**src/rtl/display_scan_scheduler.sv**
```systemverilog
// Time-multiplexed scan driver for a common-anode seven-segment display.
// Each digit gets a lit slot followed by an all-dark guard interval.
module display_scan_scheduler #(
    parameter int CLK_HZ       = 100000000,
    parameter int SCAN_HZ      = 1000,
    parameter int GUARD_CYCLES = 4,
    parameter int BLINK_HZ     = 2,
    parameter int DIGITS       = 8
) (
    input  logic                  clk_i,
    input  logic                  rst_i,
    input  logic                  en_i,
    input  logic [4*DIGITS-1:0]   digit_data_i,
    input  logic [DIGITS-1:0]     digit_en_i,
    input  logic [DIGITS-1:0]     blink_mask_i,
    input  logic [DIGITS-1:0]     dp_i,
    output logic [DIGITS-1:0]     an_o,
    output logic [6:0]            seg_o,
    output logic                  dp_o,
    output logic                  frame_o
);

    localparam int SCAN_DIV  = CLK_HZ / SCAN_HZ;
    localparam int BLINK_DIV = CLK_HZ / (2 * BLINK_HZ);
    localparam int IDX_W     = $clog2(DIGITS);
    localparam int PRE_W     = $clog2(SCAN_DIV);
    localparam int GRD_W     = (GUARD_CYCLES > 1) ? $clog2(GUARD_CYCLES) : 1;
    localparam int BLK_W     = (BLINK_DIV > 1) ? $clog2(BLINK_DIV) : 1;

    typedef enum logic [1:0] {IDLE, SCAN, GUARD} state_t;

    state_t              state_q, state_d;
    logic [IDX_W-1:0]    index_q, index_d;
    logic [PRE_W-1:0]    presc_q, presc_d;
    logic [GRD_W-1:0]    guard_q, guard_d;
    logic [BLK_W-1:0]    blink_cnt_q, blink_cnt_d;
    logic                blink_phase_q, blink_phase_d;
    logic [DIGITS-1:0]   an_q, an_d;
    logic [6:0]          seg_q, seg_d;
    logic                dp_q, dp_d;
    logic                frame_q, frame_d;

    logic [IDX_W-1:0]    next_idx;
    logic [IDX_W-1:0]    slot_idx;
    logic [3:0]          snap_nib;
    logic                snap_blank;

    function automatic logic [6:0] hex_to_seg(input logic [3:0] nib);
        case (nib)
            4'h0:    hex_to_seg = 7'b1000000;
            4'h1:    hex_to_seg = 7'b1111001;
            4'h2:    hex_to_seg = 7'b0100100;
            4'h3:    hex_to_seg = 7'b0110000;
            4'h4:    hex_to_seg = 7'b0011001;
            4'h5:    hex_to_seg = 7'b0010010;
            4'h6:    hex_to_seg = 7'b0000010;
            4'h7:    hex_to_seg = 7'b1111000;
            4'h8:    hex_to_seg = 7'b0000000;
            4'h9:    hex_to_seg = 7'b0010000;
            4'hA:    hex_to_seg = 7'b0001000;
            4'hB:    hex_to_seg = 7'b0000011;
            4'hC:    hex_to_seg = 7'b1000110;
            4'hD:    hex_to_seg = 7'b0100001;
            4'hE:    hex_to_seg = 7'b0000110;
            default: hex_to_seg = 7'b0001110;
        endcase
    endfunction

    // A slot always starts either from IDLE (digit 0) or at the end of a guard (next digit).
    assign next_idx   = (index_q == IDX_W'(DIGITS - 1)) ? '0 : index_q + IDX_W'(1);
    assign slot_idx   = (state_q == GUARD) ? next_idx : '0;
    assign snap_nib   = digit_data_i[{slot_idx, 2'b00} +: 4];
    assign snap_blank = !digit_en_i[slot_idx] | (blink_phase_q & blink_mask_i[slot_idx]);

    always_comb begin
        state_d       = state_q;
        index_d       = index_q;
        presc_d       = presc_q;
        guard_d       = guard_q;
        blink_cnt_d   = blink_cnt_q;
        blink_phase_d = blink_phase_q;
        an_d          = an_q;
        seg_d         = seg_q;
        dp_d          = dp_q;
        frame_d       = 1'b0;

        if (state_q != IDLE) begin
            if (blink_cnt_q == BLK_W'(BLINK_DIV - 1)) begin
                blink_cnt_d   = '0;
                blink_phase_d = !blink_phase_q;
            end else begin
                blink_cnt_d = blink_cnt_q + BLK_W'(1);
            end
        end

        case (state_q)
            IDLE: begin
                if (en_i) begin
                    state_d = SCAN;
                    index_d = '0;
                    presc_d = '0;
                    an_d    = snap_blank ? '1 : ~(DIGITS'(1) << slot_idx);
                    seg_d   = snap_blank ? 7'h7F : hex_to_seg(snap_nib);
                    dp_d    = snap_blank | !dp_i[slot_idx];
                end
            end
            SCAN: begin
                if (presc_q == PRE_W'(SCAN_DIV - 1)) begin
                    state_d = GUARD;
                    presc_d = '0;
                    guard_d = '0;
                    an_d    = '1;
                    seg_d   = 7'h7F;
                    dp_d    = 1'b1;
                    frame_d = (index_q == IDX_W'(DIGITS - 1));
                end else begin
                    presc_d = presc_q + PRE_W'(1);
                end
            end
            GUARD: begin
                if (guard_q == GRD_W'(GUARD_CYCLES - 1)) begin
                    state_d = SCAN;
                    index_d = next_idx;
                    guard_d = '0;
                    an_d    = snap_blank ? '1 : ~(DIGITS'(1) << slot_idx);
                    seg_d   = snap_blank ? 7'h7F : hex_to_seg(snap_nib);
                    dp_d    = snap_blank | !dp_i[slot_idx];
                end else begin
                    guard_d = guard_q + GRD_W'(1);
                end
            end
            default: state_d = IDLE;
        endcase

        // Disable overrides everything, including a frame pulse due this cycle.
        if (!en_i) begin
            state_d       = IDLE;
            index_d       = '0;
            presc_d       = '0;
            guard_d       = '0;
            blink_cnt_d   = '0;
            blink_phase_d = 1'b0;
            an_d          = '1;
            seg_d         = 7'h7F;
            dp_d          = 1'b1;
            frame_d       = 1'b0;
        end
    end

    always_ff @(posedge clk_i or posedge rst_i) begin
        if (rst_i) begin
            state_q       <= IDLE;
            index_q       <= '0;
            presc_q       <= '0;
            guard_q       <= '0;
            blink_cnt_q   <= '0;
            blink_phase_q <= 1'b0;
            an_q          <= '1;
            seg_q         <= 7'h7F;
            dp_q          <= 1'b1;
            frame_q       <= 1'b0;
        end else begin
            state_q       <= state_d;
            index_q       <= index_d;
            presc_q       <= presc_d;
            guard_q       <= guard_d;
            blink_cnt_q   <= blink_cnt_d;
            blink_phase_q <= blink_phase_d;
            an_q          <= an_d;
            seg_q         <= seg_d;
            dp_q          <= dp_d;
            frame_q       <= frame_d;
        end
    end

    assign an_o    = an_q;
    assign seg_o   = seg_q;
    assign dp_o    = dp_q;
    assign frame_o = frame_q;

endmodule
```
**config.mk**
```make
export PLATFORM = asap7
export DESIGN_NAME = display_scan_scheduler
export DESIGN_NICKNAME = d
export VERILOG_FILES = /design/src/rtl/display_scan_scheduler.sv
export SDC_FILE = /design/constraint.sdc
export NUM_CORES = 1
export LEC_CHECK = 0
export ABC_AREA = 1
export ABC_CLOCK_PERIOD_IN_PS = 450
export CAP_MARGIN = 10
export CORE_MARGIN = 1
export CORE_UTILIZATION = 45
export CORNER = TC
export DETAILED_ROUTE_END_ITERATION = 10
export DONT_BUFFER_PORTS = 1
export SYNTH_ARGS = -nofsm -noshare
export SYNTH_HDL_FRONTEND = slang
export SYNTH_SLANG_ARGS = --single-unit
```
**constraint.sdc**
```tcl
# times in ps, capacitances in fF
create_clock -name clk_i -period 450 [get_ports clk_i]
set_input_delay 90 -clock clk_i [delete_from_list [all_inputs] [get_ports clk_i]]
set_output_delay 90 -clock clk_i [all_outputs]
set_load 3 [all_outputs]
```
==> tab_implementation.tex, run 1 <==
\begin{tabular}{lr}
\hline
Metric & Value \\
\hline
\multicolumn{2}{l}{\textbf{STA}} \\
\quad Minimum clock period after layout & 412 ps \\
\quad Unrepaired setup endpoints after global routing & no \\
\quad Max Clk Rate & 2430 MHz \\
\quad Worst slew margin relative to its limit & 52.9\% \\
\quad Pins Over Slew Limit & 0 \\
\quad Count of endpoints failing setup in the final report & 0 \\
\quad Endpoints failing hold & 0 \\
\quad Max Clock Skew & 4.20 ps \\
\quad Hold slack & 26.6 ps \\
\quad Measured slew at the worst slew-check pin & 151 ps \\
\quad Fraction of the cycle the final worst path needs & 91.6\% \\
\quad Accumulated negative setup slack & 0 ps \\
\multicolumn{2}{l}{\textbf{Power and ir drop}} \\
\quad Worst vdd rail ir drop & 0.00196 V \\
\quad Leakage & 54.9 nW \\
\quad Power density relative to cell area & 6800 nW/µm² \\
\multicolumn{2}{l}{\textbf{Route}} \\
\quad Final wirelength & 1.43 mm \\
\quad Iteration count of the initial detailed-routing pass & 4 \\
\quad Vias after detailed routing & 5061 \\
\quad Iteration-0 DRC Markers & 163 \\
\quad DRC viols & 0 \\
\quad Antenna Violating Nets Remaining & 0 \\
\quad Via/cell ratio & 6.73 \\
\quad Routed WL per cell & 1.90 µm \\
\multicolumn{2}{l}{\textbf{Global routing}} \\
\quad Number of global-route vias before repair & 4813 \\
\quad M3 Resource Use GR & 16.4\% \\
\quad GRT overflow & 0 \\
\quad GR Layer Usage M4 & 2.15\% \\
\quad Largest net degree at the start of global routing & 41 \\
\quad M2 Usage GRT & 18.3\% \\
\quad Global-route usage over all layers & 8.06\% \\
\quad Most used routing layer in global routing & M2 \\
\quad Global-route wire length before repair & 2.33 mm \\
\multicolumn{2}{l}{\textbf{CTS}} \\
\quad Post-cts gate resize count & 0 \\
\quad Clock Sink Count & 67 \\
\quad Number of buffers inserted to repair setup after CTS & 0 \\
\quad Hold buffer count at CTS & 0 \\
\quad Inserted Clock Buffers & 9 \\
\quad Maximum clock path buffer count & 2 \\
\quad Clock slew at reported path FFs & 25 ps \\
\quad Htree depth & 3 \\
\quad CTS tree & done \\
\quad CTS root buffer & BUFx4 \\
\quad Insertion delay to the later sink of the worst-skew pair & 65 ps \\
\multicolumn{2}{l}{\textbf{Logic synthesis}} \\
\quad Share of synthesized cell area in and, or, nand and nor gates & 31.3\% \\
\quad Average cell area after synthesis & 0.125 µm² \\
\quad Sequential-to-total area share from yosys stat & 34.2\% \\
\quad Dominant combinational cell family by area after synthesis & simple AND/OR/NAND/NOR gates \\
\quad Cell area after synthesis & 74.4 µm² \\
\quad Parity-gate share of the synthesized area counting xor and xnor cells & 1.29\% \\
\quad Yosys warnings & 1 \\
\quad Share of synthesized cell area in full adder, half adder and majority cells & 0\% \\
\quad Count of different cell masters after synthesis & 39 \\
\quad Cells after Synth & 594 \\
\quad Most used DFF post-synth & DFFASRHQNx1 \\
\quad Post-synthesis sequential element count & 67 \\
\quad Synthesized-area fraction occupied by ao, oa, aoi and oai cells & 22.1\% \\
\quad Share of synthesized flip-flops with an asynchronous set or reset & 100\% \\
\multicolumn{2}{l}{\textbf{Placed design}} \\
\quad Post-detail-place hpwl & 1.08 mm \\
\quad Number of placed instances with taps included & 736 \\
\quad Post-placement cell area & 77.7 µm² \\
\quad Number of port buffers & 0 \\
\quad Final weighted congestion in routability-driven placement & 0.575 \\
\multicolumn{2}{l}{\textbf{Floorplanning}} \\
\quad Number of placement rows & 47 \\
\quad Die Span Y & 14.9 µm \\
\quad Die Outline Area & 221 µm² \\
\quad I/O pin total & 76 \\
\quad Die span in x & 14.9 µm \\
\quad Area of the core & 162 µm² \\
\quad Effective utilization at floorplan & 45.8\% \\
\multicolumn{2}{l}{\textbf{Finish}} \\
\quad Commonest cells after routing, fill and taps aside & INVx1 (106), DFFASRHQNx1 (67), TIEHIx1 (67) \\
\quad Leading cell type in the layout, fill and taps excluded & INVx1 \\
\quad Utilization of the core after routing & 49.0\% \\
\quad FILL cells & 911 \\
\quad Final cell count without fillers & 752 \\
\quad Ratio of cells with drive above 1 in the final layout & 14.7\% \\
\quad P\&R area growth vs syn & 6.96\% \\
\quad Post-route cell area & 79.5 µm² \\
\quad Inserted Diodes & 0 \\
\quad Final \#Nets & 712 \\
\multicolumn{2}{l}{\textbf{Job}} \\
\quad Count of max-cap constraint violations & 0 \\
\multicolumn{2}{l}{\textbf{Critical path}} \\
\quad Maximum fanout along the worst path & 23 \\
\quad Type of the worst setup path & reg -> reg \\
\quad Critical Path RT & 498 ps \\
\quad CP Launch Type & flop \\
\quad Worst setup EP type & flop \\
\quad Data arrival time of the critical path & 461 ps \\
\multicolumn{2}{l}{\textbf{Worst hold path}} \\
\quad Class of the tightest hold or removal check & in -> reg \\
\multicolumn{2}{l}{\textbf{Status}} \\
\quad Run status & complete, no violations \\
\hline
\end{tabular}
-- metal layers --
layer	up-vias	share of wire (%)	routed length (µm)
M7	-	0	0
M4	40	6.6	94
M3	223	50	713
M5	0	2.8	40
M2	2831	41	581
M1	1967	-	-
M6	0	0	0
-- synth_stat cells, types with 7 or more instances --
| cell | count | area share (%) |
|---|---|---|
| NOR2x1 | 62 | 7.3 |
| INVx1 | 107 | 6.3 |
| OR3x1 | 7 | 0.82 |
| AO21x1 | 24 | 2.8 |
| OA21x2 | 24 | 3.3 |
| AND2x2 | 12 | 1.4 |
| BUFx2 | 11 | 1.1 |
| BUFx6f | 7 | 1.4 |
| AO32x1 | 7 | 1.1 |
| OAI22x1 | 9 | 1.8 |
| OAI21x1 | 39 | 6.1 |
| NAND3x1 | 7 | 1.5 |
| DFFASRHQNx1 | 67 | 34 |
| AOI21x1 | 40 | 6.3 |
| AND4x1 | 14 | 1.9 |
| NOR2x2 | 10 | 2.0 |
| NAND2x1 | 61 | 7.2 |
| AND3x1 | 37 | 4.4 |
-- where the power goes --
group | switching, mW | internal, mW | leakage, nW
combinational | 0.173 | 0.0772 | 41.9
clock | 0.0700 | 0.0682 | 2.40
sequential | 0.0131 | 0.140 | 10.5
total | 0.256 | 0.285 | 54.9
-- cell families after synthesis --
family	Yosys count
AO/OA/AOI/OAI	147
XOR/XNOR	6
buffers and inverters	139
flip-flops	67
other	1
AND/OR/NAND/NOR	234
-- worst max-delay path, stage by stage (launching register included) --
cell,delay (ps)
DFFASRHQNx1,75
BUFx3,48
NAND3x2,82
NOR2x1,35
NOR2x1,19
OAI21x1,12
NOR2x1,20
OR2x2,32
NOR2x1,22
NAND2x1,15
OA21x2,24
-- registers in the layout (all words and copies together), names as in the netlist --
signal and count:
an_o 8, blink_cnt_q 25, blink_phase_q 1, dp_o 1
frame_o 1, guard_q 2, index_q 3, presc_q 17
seg_o 7, state_q 2
-- through the flow --
stage	setup slack [ps]	total power, mW
global route	25.1	0.563
global placement	49.0	0.405
finish	37.8	0.541
detailed placement	44.6	0.407
floorplan	77.6	0.406
CTS	44.1	0.544
-- final timing paths --
check                                                 start                     endpoint  slack [ps]  depth (start not counted)
worst min-delay path                                   en_i   blink_cnt_q[1]$_DFFE_PP0P_          27                          1
max in group asynchronous                             rst_i      presc_q[13]$_DFFE_PP0P_         283                          2
worst max register to register       index_q[0]$_DFFE_PP0P_          an_o[6]$_DFFE_PP1P_          38                         10
worst max-delay path                 index_q[0]$_DFFE_PP0P_          an_o[6]$_DFFE_PP1P_          38                         10
min in group asynchronous                             rst_i       index_q[1]$_DFFE_PP0P_          40                          1
worst min register to register  blink_cnt_q[18]$_DFFE_PP0P_  blink_cnt_q[18]$_DFFE_PP0P_          58                          1
-- layout make-up --
cell class / instances / area (µm²) / area share (%)
Tap cell: 94 / 2.74 / 3.45
Clock inverter: 4 / 0.350 / 0.440
Multi-Input combinational cell: 387 / 40.7 / 51.2
Tie cell: 67 / 2.93 / 3.68
Timing Repair Buffer: 7 / 0.671 / 0.843
Clock buffer: 12 / 1.53 / 1.92
Inverter: 114 / 5.23 / 6.58
Sequential cell: 67 / 25.4 / 31.9
(Power assumes the default switching activity.)
==> inputs of run 2 (changes only) <==
--- a/config.mk
+++ b/config.mk
@@ -7,12 +7,13 @@
 export LEC_CHECK = 0
 export ABC_AREA = 1
 export ABC_CLOCK_PERIOD_IN_PS = 450
+export BUFFER_PORTS_ARGS = -buffer_cell BUFx2_ASAP7_75t_R
 export CAP_MARGIN = 10
 export CORE_MARGIN = 1
 export CORE_UTILIZATION = 45
 export CORNER = TC
 export DETAILED_ROUTE_END_ITERATION = 10
-export DONT_BUFFER_PORTS = 1
+export PLACE_DENSITY = 0.66
 export SYNTH_ARGS = -nofsm -noshare
 export SYNTH_HDL_FRONTEND = slang
 export SYNTH_SLANG_ARGS = --single-unit
==> tab_implementation.tex, run 2 (synthesis results as in run 1) <==
\begin{tabular}{lr}
\hline
Metric & Value \\
\hline
\multicolumn{2}{l}{\textbf{Route}} \\
\quad Total M4 wirelength after detailed routing & 110 µm (+17\%) \\
\quad Iteration count of the initial detailed-routing pass & 4 (unchanged) \\
\quad WL M2 & 556 µm (-4.3\%) \\
\quad Via/cell ratio & 6.57 (-2.4\%) \\
\quad Antenna Violating Nets Remaining & 0 (unchanged) \\
\quad Final wirelength & 1.47 mm (+2.7\%) \\
\quad Vias after detailed routing & 5441 (+7.5\%) \\
\quad Routed WL per cell & 1.77 µm (-6.8\%) \\
\quad Iteration-0 DRC Markers & 121 (-26\%) \\
\quad Top routing layer used & M6 \\
\quad DRC viols & 0 (unchanged) \\
\quad Length of routed M3 wiring & 744 µm (+4.3\%) \\
\multicolumn{2}{l}{\textbf{Critical path}} \\
\quad Critical Path RT & 496 ps (-3 ps) \\
\quad Data arrival time of the critical path & 448 ps (-12 ps) \\
\quad Maximum fanout along the worst path & 23 (unchanged) \\
\quad Type of the worst setup path & reg -> reg \\
\quad Worst setup EP type & flop \\
\quad Library cell appearing most often on the critical path & NOR2x1 \\
\quad Cells along the critical path & INVx4 -> NAND3x2 -> NOR2x1 -> OAI21x1 -> AOI21x1 -> NOR2x2 -> OAI21x1 -> NOR2x1 -> NOR2x1 -> AOI21x1 \\
\quad CP max stage cell & DFFASRHQNx1 \\
\quad Delay of the slowest cell on the worst path & 95 ps (+13 ps) \\
\quad CP Launch Type & flop \\
\multicolumn{2}{l}{\textbf{Floorplanning}} \\
\quad Die Span Y & 14.9 µm (unchanged) \\
\quad Die span in x & 14.9 µm (unchanged) \\
\quad I/O pin total & 76 (unchanged) \\
\quad Number of placement rows & 47 (unchanged) \\
\quad Area of the core & 162 µm² (unchanged) \\
\quad Die Outline Area & 221 µm² (unchanged) \\
\quad Effective utilization at floorplan & 45.8\% (unchanged) \\
\multicolumn{2}{l}{\textbf{CTS}} \\
\quad Maximum clock path buffer count & 2 (unchanged) \\
\quad Clock Sink Count & 67 (unchanged) \\
\quad Clock slew at reported path FFs & 24 ps (about the same) \\
\quad CTS tree & done \\
\quad Hold buffer count at CTS & 0 (unchanged) \\
\quad Post-cts gate resize count & 0 (unchanged) \\
\quad Number of buffers inserted to repair setup after CTS & 0 (unchanged) \\
\quad Htree depth & 3 (unchanged) \\
\quad CTS root buffer & BUFx4 \\
\quad Insertion delay to the later sink of the worst-skew pair & 66 ps (+2 ps) \\
\quad Inserted Clock Buffers & 9 (unchanged) \\
\multicolumn{2}{l}{\textbf{Finish}} \\
\quad Combined flip-flop and latch cell area & 25.4 µm² (unchanged) \\
\quad Largest reg by FF count & blink\_cnt\_q \\
\quad Commonest cells after routing, fill and taps aside & INVx1 (106), BUFx2 (75), DFFASRHQNx1 (67), TIEHIx1 (67), NOR2x1 (62) \\
\quad Final \#Nets & 788 (+11\%) \\
\quad Area of the multi-input gates & 40.7 µm² (unchanged) \\
\quad Flip-flop count of the largest register, all copies and words added & 25 (unchanged) \\
\quad Inserted Diodes & 0 (unchanged) \\
\quad P\&R area growth vs syn & 14.3\% \\
\quad FILL cells & 880 (-3.4\%) \\
\quad Final cell count without fillers & 828 (+10\%) \\
\quad Leading cell type in the layout, fill and taps excluded & INVx1 \\
\quad Post-route cell area & 85.0 µm² (+6.9\%) \\
\quad Ratio of cells with drive above 1 in the final layout & 23.6\% (+8.8 points) \\
\multicolumn{2}{l}{\textbf{Global routing}} \\
\quad Number of global-route vias before repair & 5187 (+7.8\%) \\
\quad Largest net degree at the start of global routing & 42 (+2.4\%) \\
\quad Global-route usage over all layers & 8.36\% (+0.31 points) \\
\quad Global-route wire length before repair & 2.46 mm (+5.6\%) \\
\quad GRT overflow & 0 (unchanged) \\
\multicolumn{2}{l}{\textbf{Power and ir drop}} \\
\quad NetSw & 260 µW (+1.7\%) \\
\quad Leakage & 60.8 nW (+11\%) \\
\quad Worst vdd rail ir drop & 0.00169 V (-14\%) \\
\quad Combinational power share & 48.9\% (+2.7 points) \\
\quad Switching Fraction & 47.5\% (+0.23 points) \\
\quad Power density relative to cell area & 6440 nW/µm² (-5.3\%) \\
\quad Design internal power & 287 µW (+0.80\%) \\
\quad Sequential share of power & 27.9\% (-0.4 points) \\
\quad Clock group share of total power & 23.2\% (-2.3 points) \\
\multicolumn{2}{l}{\textbf{STA}} \\
\quad Minimum clock period after layout & 403 ps (-9.53 ps) \\
\quad Max Clock Skew & 6.06 ps (+1.85 ps) \\
\quad Pins Over Slew Limit & 0 (unchanged) \\
\quad Count of endpoints failing setup in the final report & 0 (unchanged) \\
\quad Fraction of the cycle the final worst path needs & 89.5\% (-2.1 points) \\
\quad Accumulated negative setup slack & 0 ps (unchanged) \\
\quad Unrepaired setup endpoints after global routing & no \\
\quad Endpoints failing hold & 0 (unchanged) \\
\quad Measured slew at the worst slew-check pin & 219 ps (+68.3 ps) \\
\quad Max Clk Rate & 2480 MHz (+2.4\%) \\
\quad Worst slew margin relative to its limit & 31.5\% (-21 points) \\
\multicolumn{2}{l}{\textbf{Worst hold path}} \\
\quad Class of the tightest hold or removal check & reg -> reg \\
\multicolumn{2}{l}{\textbf{Job}} \\
\quad Count of max-cap constraint violations & 0 (unchanged) \\
\multicolumn{2}{l}{\textbf{Status}} \\
\quad Run status & complete, no violations \\
\multicolumn{2}{l}{\textbf{Placed design}} \\
\quad Number of port buffers & 75 (+75) \\
\quad Post-placement cell area & 83.3 µm² (+7.2\%) \\
\quad Post-detail-place hpwl & 1.14 mm (+5.0\%) \\
\quad Final weighted congestion in routability-driven placement & 0.550 (-4.3\%) \\
\quad Number of placed instances with taps included & 812 (+10\%) \\
\hline
\end{tabular}
## run 2: changes by cell type in the layout (fill, tap and decap cells not counted)
cell,before,now
BUFx6f,1,2
INVx3,4,5
BUFx10,3,1
BUFx2,0,75
BUFx8,0,1
## run 2: final timing paths
kind,slack [ps],endpoint,from,depth (start not counted)
hold reg to reg,58,blink_cnt_q[18]$_DFFE_PP0P_,blink_cnt_q[18]$_DFFE_PP0P_,1
hold / removal,58,blink_cnt_q[18]$_DFFE_PP0P_,blink_cnt_q[18]$_DFFE_PP0P_,1
setup / recovery,47,seg_o[1]$_DFFE_PP1P_,state_q[1]$_DFFE_PP0P_,10
setup reg to reg,47,seg_o[1]$_DFFE_PP1P_,state_q[1]$_DFFE_PP0P_,10
max in group asynchronous,260,guard_q[0]$_DFFE_PP0P_,rst_i,3
min in group asynchronous,73,blink_cnt_q[24]$_DFFE_PP0P_,rst_i,2
## run 2: stage by stage
step	util (%)	power [mW]	worst slack (ps)	hold slack (ps)
2_1_floorplan	-	0.406	77.6	55.9
3_3_place_gp	51.3	0.421	59.7	58.9
3_5_place_dp	51.3	0.424	52.4	58.0
4_1_cts	52.3	0.551	52.1	58.7
5_1_grt	52.3	0.571	30.3	59.9
6_report	52.3	0.548	47.3	58.0
## run 2: layer usage
metal  GRT usage, %  vias up
M1                -     2119
M2             19.1     2973
M3             17.1      296
M4             1.94       50
M5             2.57        3
M6                0        0
M7                0        -
## run 2: cell type report
type,instances,share of cell area (%)
clock buffer,11,1.53
clock inverter,5,0.497
inverter,114,6.16
multi-input combinational,387,47.9
sequential,67,29.9
tap,94,3.22
tie,67,3.45
timing repair buffer,83,7.39
## run 2: critical path: cells and delay by family (launching register included)
kind,cells,cell delay [ps]
AO/OA/AOI/OAI,4,76
flip-flops,1,95
buffers and inverters,1,32
AND/OR/NAND/NOR,5,165
## run 2: power by group through the flow
stage | Sequential, mW | Combinational (mW) | Clock (mW)
finish | 0.153 | 0.268 | 0.127
floorplan | 0.153 | 0.253 | 0
CTS | 0.153 | 0.268 | 0.130
global route | 0.154 | 0.282 | 0.135
detailed placement | 0.157 | 0.268 | 0
global placement | 0.156 | 0.265 | 0
==> inputs of run 3 (changes only) <==
--- a/config.mk
+++ b/config.mk
@@ -12,6 +12,7 @@
 export CORE_MARGIN = 1
 export CORE_UTILIZATION = 45
 export CORNER = TC
+export CTS_BUF_LIST = BUFx16f_ASAP7_75t_R
 export DETAILED_ROUTE_END_ITERATION = 10
 export PLACE_DENSITY = 0.66
 export SYNTH_ARGS = -nofsm -noshare
==> tab_implementation.tex, run 3 (synthesis results as in run 1) <==
\begin{tabular}{lr}
\hline
Metric & Value \\
\hline
\multicolumn{2}{l}{\textbf{Status}} \\
\quad Run status & complete, no violations \\
\multicolumn{2}{l}{\textbf{Critical path}} \\
\quad Data arrival time of the critical path & 429 ps (-20 ps) \\
\quad Number of buffers and inverters on the critical path & 1 (unchanged) \\
\quad Cells along the critical path & INVx4 -> NAND3x2 -> NOR2x1 -> OAI21x1 -> AOI21x1 -> NOR2x2 -> OAI21x1 -> NOR2x1 -> NOR2x1 -> AOI21x1 \\
\quad CP max stage cell & DFFASRHQNx1 \\
\quad Kind of cell adding the most delay to the critical path & simple AND/OR/NAND/NOR gates \\
\quad Number of cells on the worst reg-to-reg path & 10 (unchanged) \\
\quad Library cell appearing most often on the critical path & NOR2x1 \\
\quad Worst setup EP type & flop \\
\quad Type of the worst setup path & reg -> reg \\
\quad Delay of the slowest cell on the worst path & 91 ps (-4 ps) \\
\quad Critical Path RT & 477 ps (-19 ps) \\
\quad Crit. path cell count & 10 (unchanged) \\
\quad Maximum fanout along the worst path & 23 (unchanged) \\
\quad CP Launch Type & flop \\
\quad R2R setup slack & 48 ps (about the same) \\
\multicolumn{2}{l}{\textbf{STA}} \\
\quad Setup ws final & 48.0 ps (+0.663 ps) \\
\quad Fraction of the cycle the final worst path needs & 89.3\% (-0.15 points) \\
\quad Count of endpoints failing setup in the final report & 0 (unchanged) \\
\quad Worst slew margin relative to its limit & 32.2\% (+0.68 points) \\
\quad Minimum clock period after layout & 402 ps (-0.663 ps) \\
\quad Max Clock Skew & 4.56 ps (-1.50 ps) \\
\quad Max Clk Rate & 2490 MHz (+0.17\%) \\
\quad Accumulated negative setup slack & 0 ps (unchanged) \\
\quad Endpoints failing hold & 0 (unchanged) \\
\quad Measured slew at the worst slew-check pin & 217 ps (-2.19 ps) \\
\quad Unrepaired setup endpoints after global routing & no \\
\quad Pins Over Slew Limit & 0 (unchanged) \\
\multicolumn{2}{l}{\textbf{Route}} \\
\quad Routed WL per cell & 1.78 µm (+0.55\%) \\
\quad Antenna Violating Nets Remaining & 0 (unchanged) \\
\quad DRC viols & 0 (unchanged) \\
\quad Vias after detailed routing & 5454 (+0.24\%) \\
\quad Total M4 wirelength after detailed routing & 112 µm (+1.8\%) \\
\quad Final wirelength & 1.48 mm (+0.55\%) \\
\quad Length of routed M3 wiring & 750 µm (+0.81\%) \\
\quad Iteration count of the initial detailed-routing pass & 4 (unchanged) \\
\quad Via/cell ratio & 6.59 (+0.24\%) \\
\quad Iteration-0 DRC Markers & 104 (-14\%) \\
\quad WL M2 & 563 µm (+1.3\%) \\
\multicolumn{2}{l}{\textbf{Finish}} \\
\quad Commonest cells after routing, fill and taps aside & INVx1 (106), BUFx2 (75), DFFASRHQNx1 (67), TIEHIx1 (67), NOR2x1 (62) \\
\quad Flip-flop count of the largest register, all copies and words added & 25 (unchanged) \\
\quad Largest reg by FF count & blink\_cnt\_q \\
\quad Ratio of cells with drive above 1 in the final layout & 23.6\% (unchanged) \\
\quad P\&R area growth vs syn & 16.6\% \\
\quad Final \#Nets & 788 (unchanged) \\
\quad Utilization of the core after routing & 53.4\% (+1.1 points) \\
\quad Leading cell type in the layout, fill and taps excluded & INVx1 \\
\quad Inserted Diodes & 0 (unchanged) \\
\multicolumn{2}{l}{\textbf{CTS}} \\
\quad Inserted Clock Buffers & 9 (unchanged) \\
\quad Post-cts gate resize count & 0 (unchanged) \\
\quad Clock Sink Count & 67 (unchanged) \\
\quad Clock slew at reported path FFs & 11 ps (-12 ps) \\
\quad Htree depth & 3 (unchanged) \\
\quad CTS root buffer & BUFx16f \\
\quad Maximum clock path buffer count & 2 (unchanged) \\
\quad Number of buffers inserted to repair setup after CTS & 0 (unchanged) \\
\quad Hold buffer count at CTS & 0 (unchanged) \\
\quad Insertion delay to the later sink of the worst-skew pair & 49 ps (-17 ps) \\
\quad CTS tree & done \\
\multicolumn{2}{l}{\textbf{Power and ir drop}} \\
\quad Worst vdd rail ir drop & 0.00283 V (+68\%) \\
\quad Power density relative to cell area & 7510 nW/µm² (+17\%) \\
\quad Leakage & 63.9 nW (+5.1\%) \\
\quad PnR Total Power & 651 µW (+19\%) \\
\multicolumn{2}{l}{\textbf{Global routing}} \\
\quad GRT overflow & 0 (unchanged) \\
\quad Number of global-route vias before repair & 5187 (unchanged) \\
\quad Largest net degree at the start of global routing & 42 (unchanged) \\
\quad Global-route wire length before repair & 2.47 mm (+0.49\%) \\
\quad Global-route usage over all layers & 8.42\% (+0.056 points) \\
\multicolumn{2}{l}{\textbf{Floorplanning}} \\
\quad Die Span Y & 14.9 µm (unchanged) \\
\quad Number of placement rows & 47 (unchanged) \\
\quad Die Outline Area & 221 µm² (unchanged) \\
\quad I/O pin total & 76 (unchanged) \\
\quad Die span in x & 14.9 µm (unchanged) \\
\quad Effective utilization at floorplan & 45.8\% (unchanged) \\
\quad Area of the core & 162 µm² (unchanged) \\
\multicolumn{2}{l}{\textbf{Placed design}} \\
\quad Final weighted congestion in routability-driven placement & 0.550 (unchanged) \\
\quad Number of port buffers & 75 (unchanged) \\
\quad Setup slack after placement & 52.4 ps (unchanged) \\
\quad Post-detail-place hpwl & 1.14 mm (unchanged) \\
\multicolumn{2}{l}{\textbf{Worst hold path}} \\
\quad Hold Path Depth & 1 (unchanged) \\
\quad Class of the tightest hold or removal check & reg -> reg \\
\multicolumn{2}{l}{\textbf{Job}} \\
\quad Count of max-cap constraint violations & 0 (unchanged) \\
\hline
\end{tabular}
## run 3: cell types whose count changed in the layout (fill, tap and decap cells not counted)
cell     before  now
BUFx10        1    0
BUFx16f       0    9
BUFx4         9    0
BUFx8         1    0
INVx2         3    5
## run 3: worst paths after layout
check / startpoint / to
min reg2reg: blink_cnt_q[18]$_DFFE_PP0P_ / blink_cnt_q[18]$_DFFE_PP0P_
min: blink_cnt_q[18]$_DFFE_PP0P_ / blink_cnt_q[18]$_DFFE_PP0P_
max: state_q[1]$_DFFE_PP0P_ / seg_o[1]$_DFFE_PP1P_
max in group asynchronous: rst_i / blink_phase_q$_DFFE_PP0P_
max reg2reg: state_q[1]$_DFFE_PP0P_ / seg_o[1]$_DFFE_PP1P_
min in group asynchronous: rst_i / blink_cnt_q[21]$_DFFE_PP0P_
## run 3: layout make-up
cell class | count | area (µm²)
Clock buffer | 9 | 2.89
Clock inverter | 7 | 0.539
Fill cell | 866 | 75.7
Inverter | 114 | 5.23
Multi-Input combinational cell | 387 | 40.7
Sequential cell | 67 | 25.4
Tap cell | 94 | 2.74
Tie cell | 67 | 2.93
Timing Repair Buffer | 83 | 6.28
## run 3: stage by stage
step / hold slack, ps / area [µm²] / std cells
global route: 60.5 / 86.7 / 828
CTS: 59.2 / 86.7 / 828
detailed placement: 58.0 / 83.3 / 812
finish: 58.5 / 86.7 / 828
global placement: 58.9 / 83.3 / 812
floorplan: 55.9 / 77.3 / 660
## run 3: worst register-to-register path, stage delays in order (launching register included)
cell	delay [ps]
DFFASRHQNx1	91
INVx4	33
NAND3x2	72
NOR2x1	36
OAI21x1	18
AOI21x1	18
NOR2x2	37
OAI21x1	31
NOR2x1	18
NOR2x1	13
AOI21x1	12
## run 3: routing by layer
metal  vias to the layer above  track usage, %  part of all wire [%]
M1                        2119               -                     -
M2                        3000            19.1                    38
M3                         284            17.2                    51
M4                          51            2.26                   7.6
M5                           0            2.42                   3.3
M6                           0               0                     0
M7                           -               0                     0
## run 3: report_power, final
group,leakage (nW),switching [mW],internal (mW)
logic,48.2,0.178,0.0897
registers,10.5,0.0130,0.141
clock network,5.19,0.0859,0.143
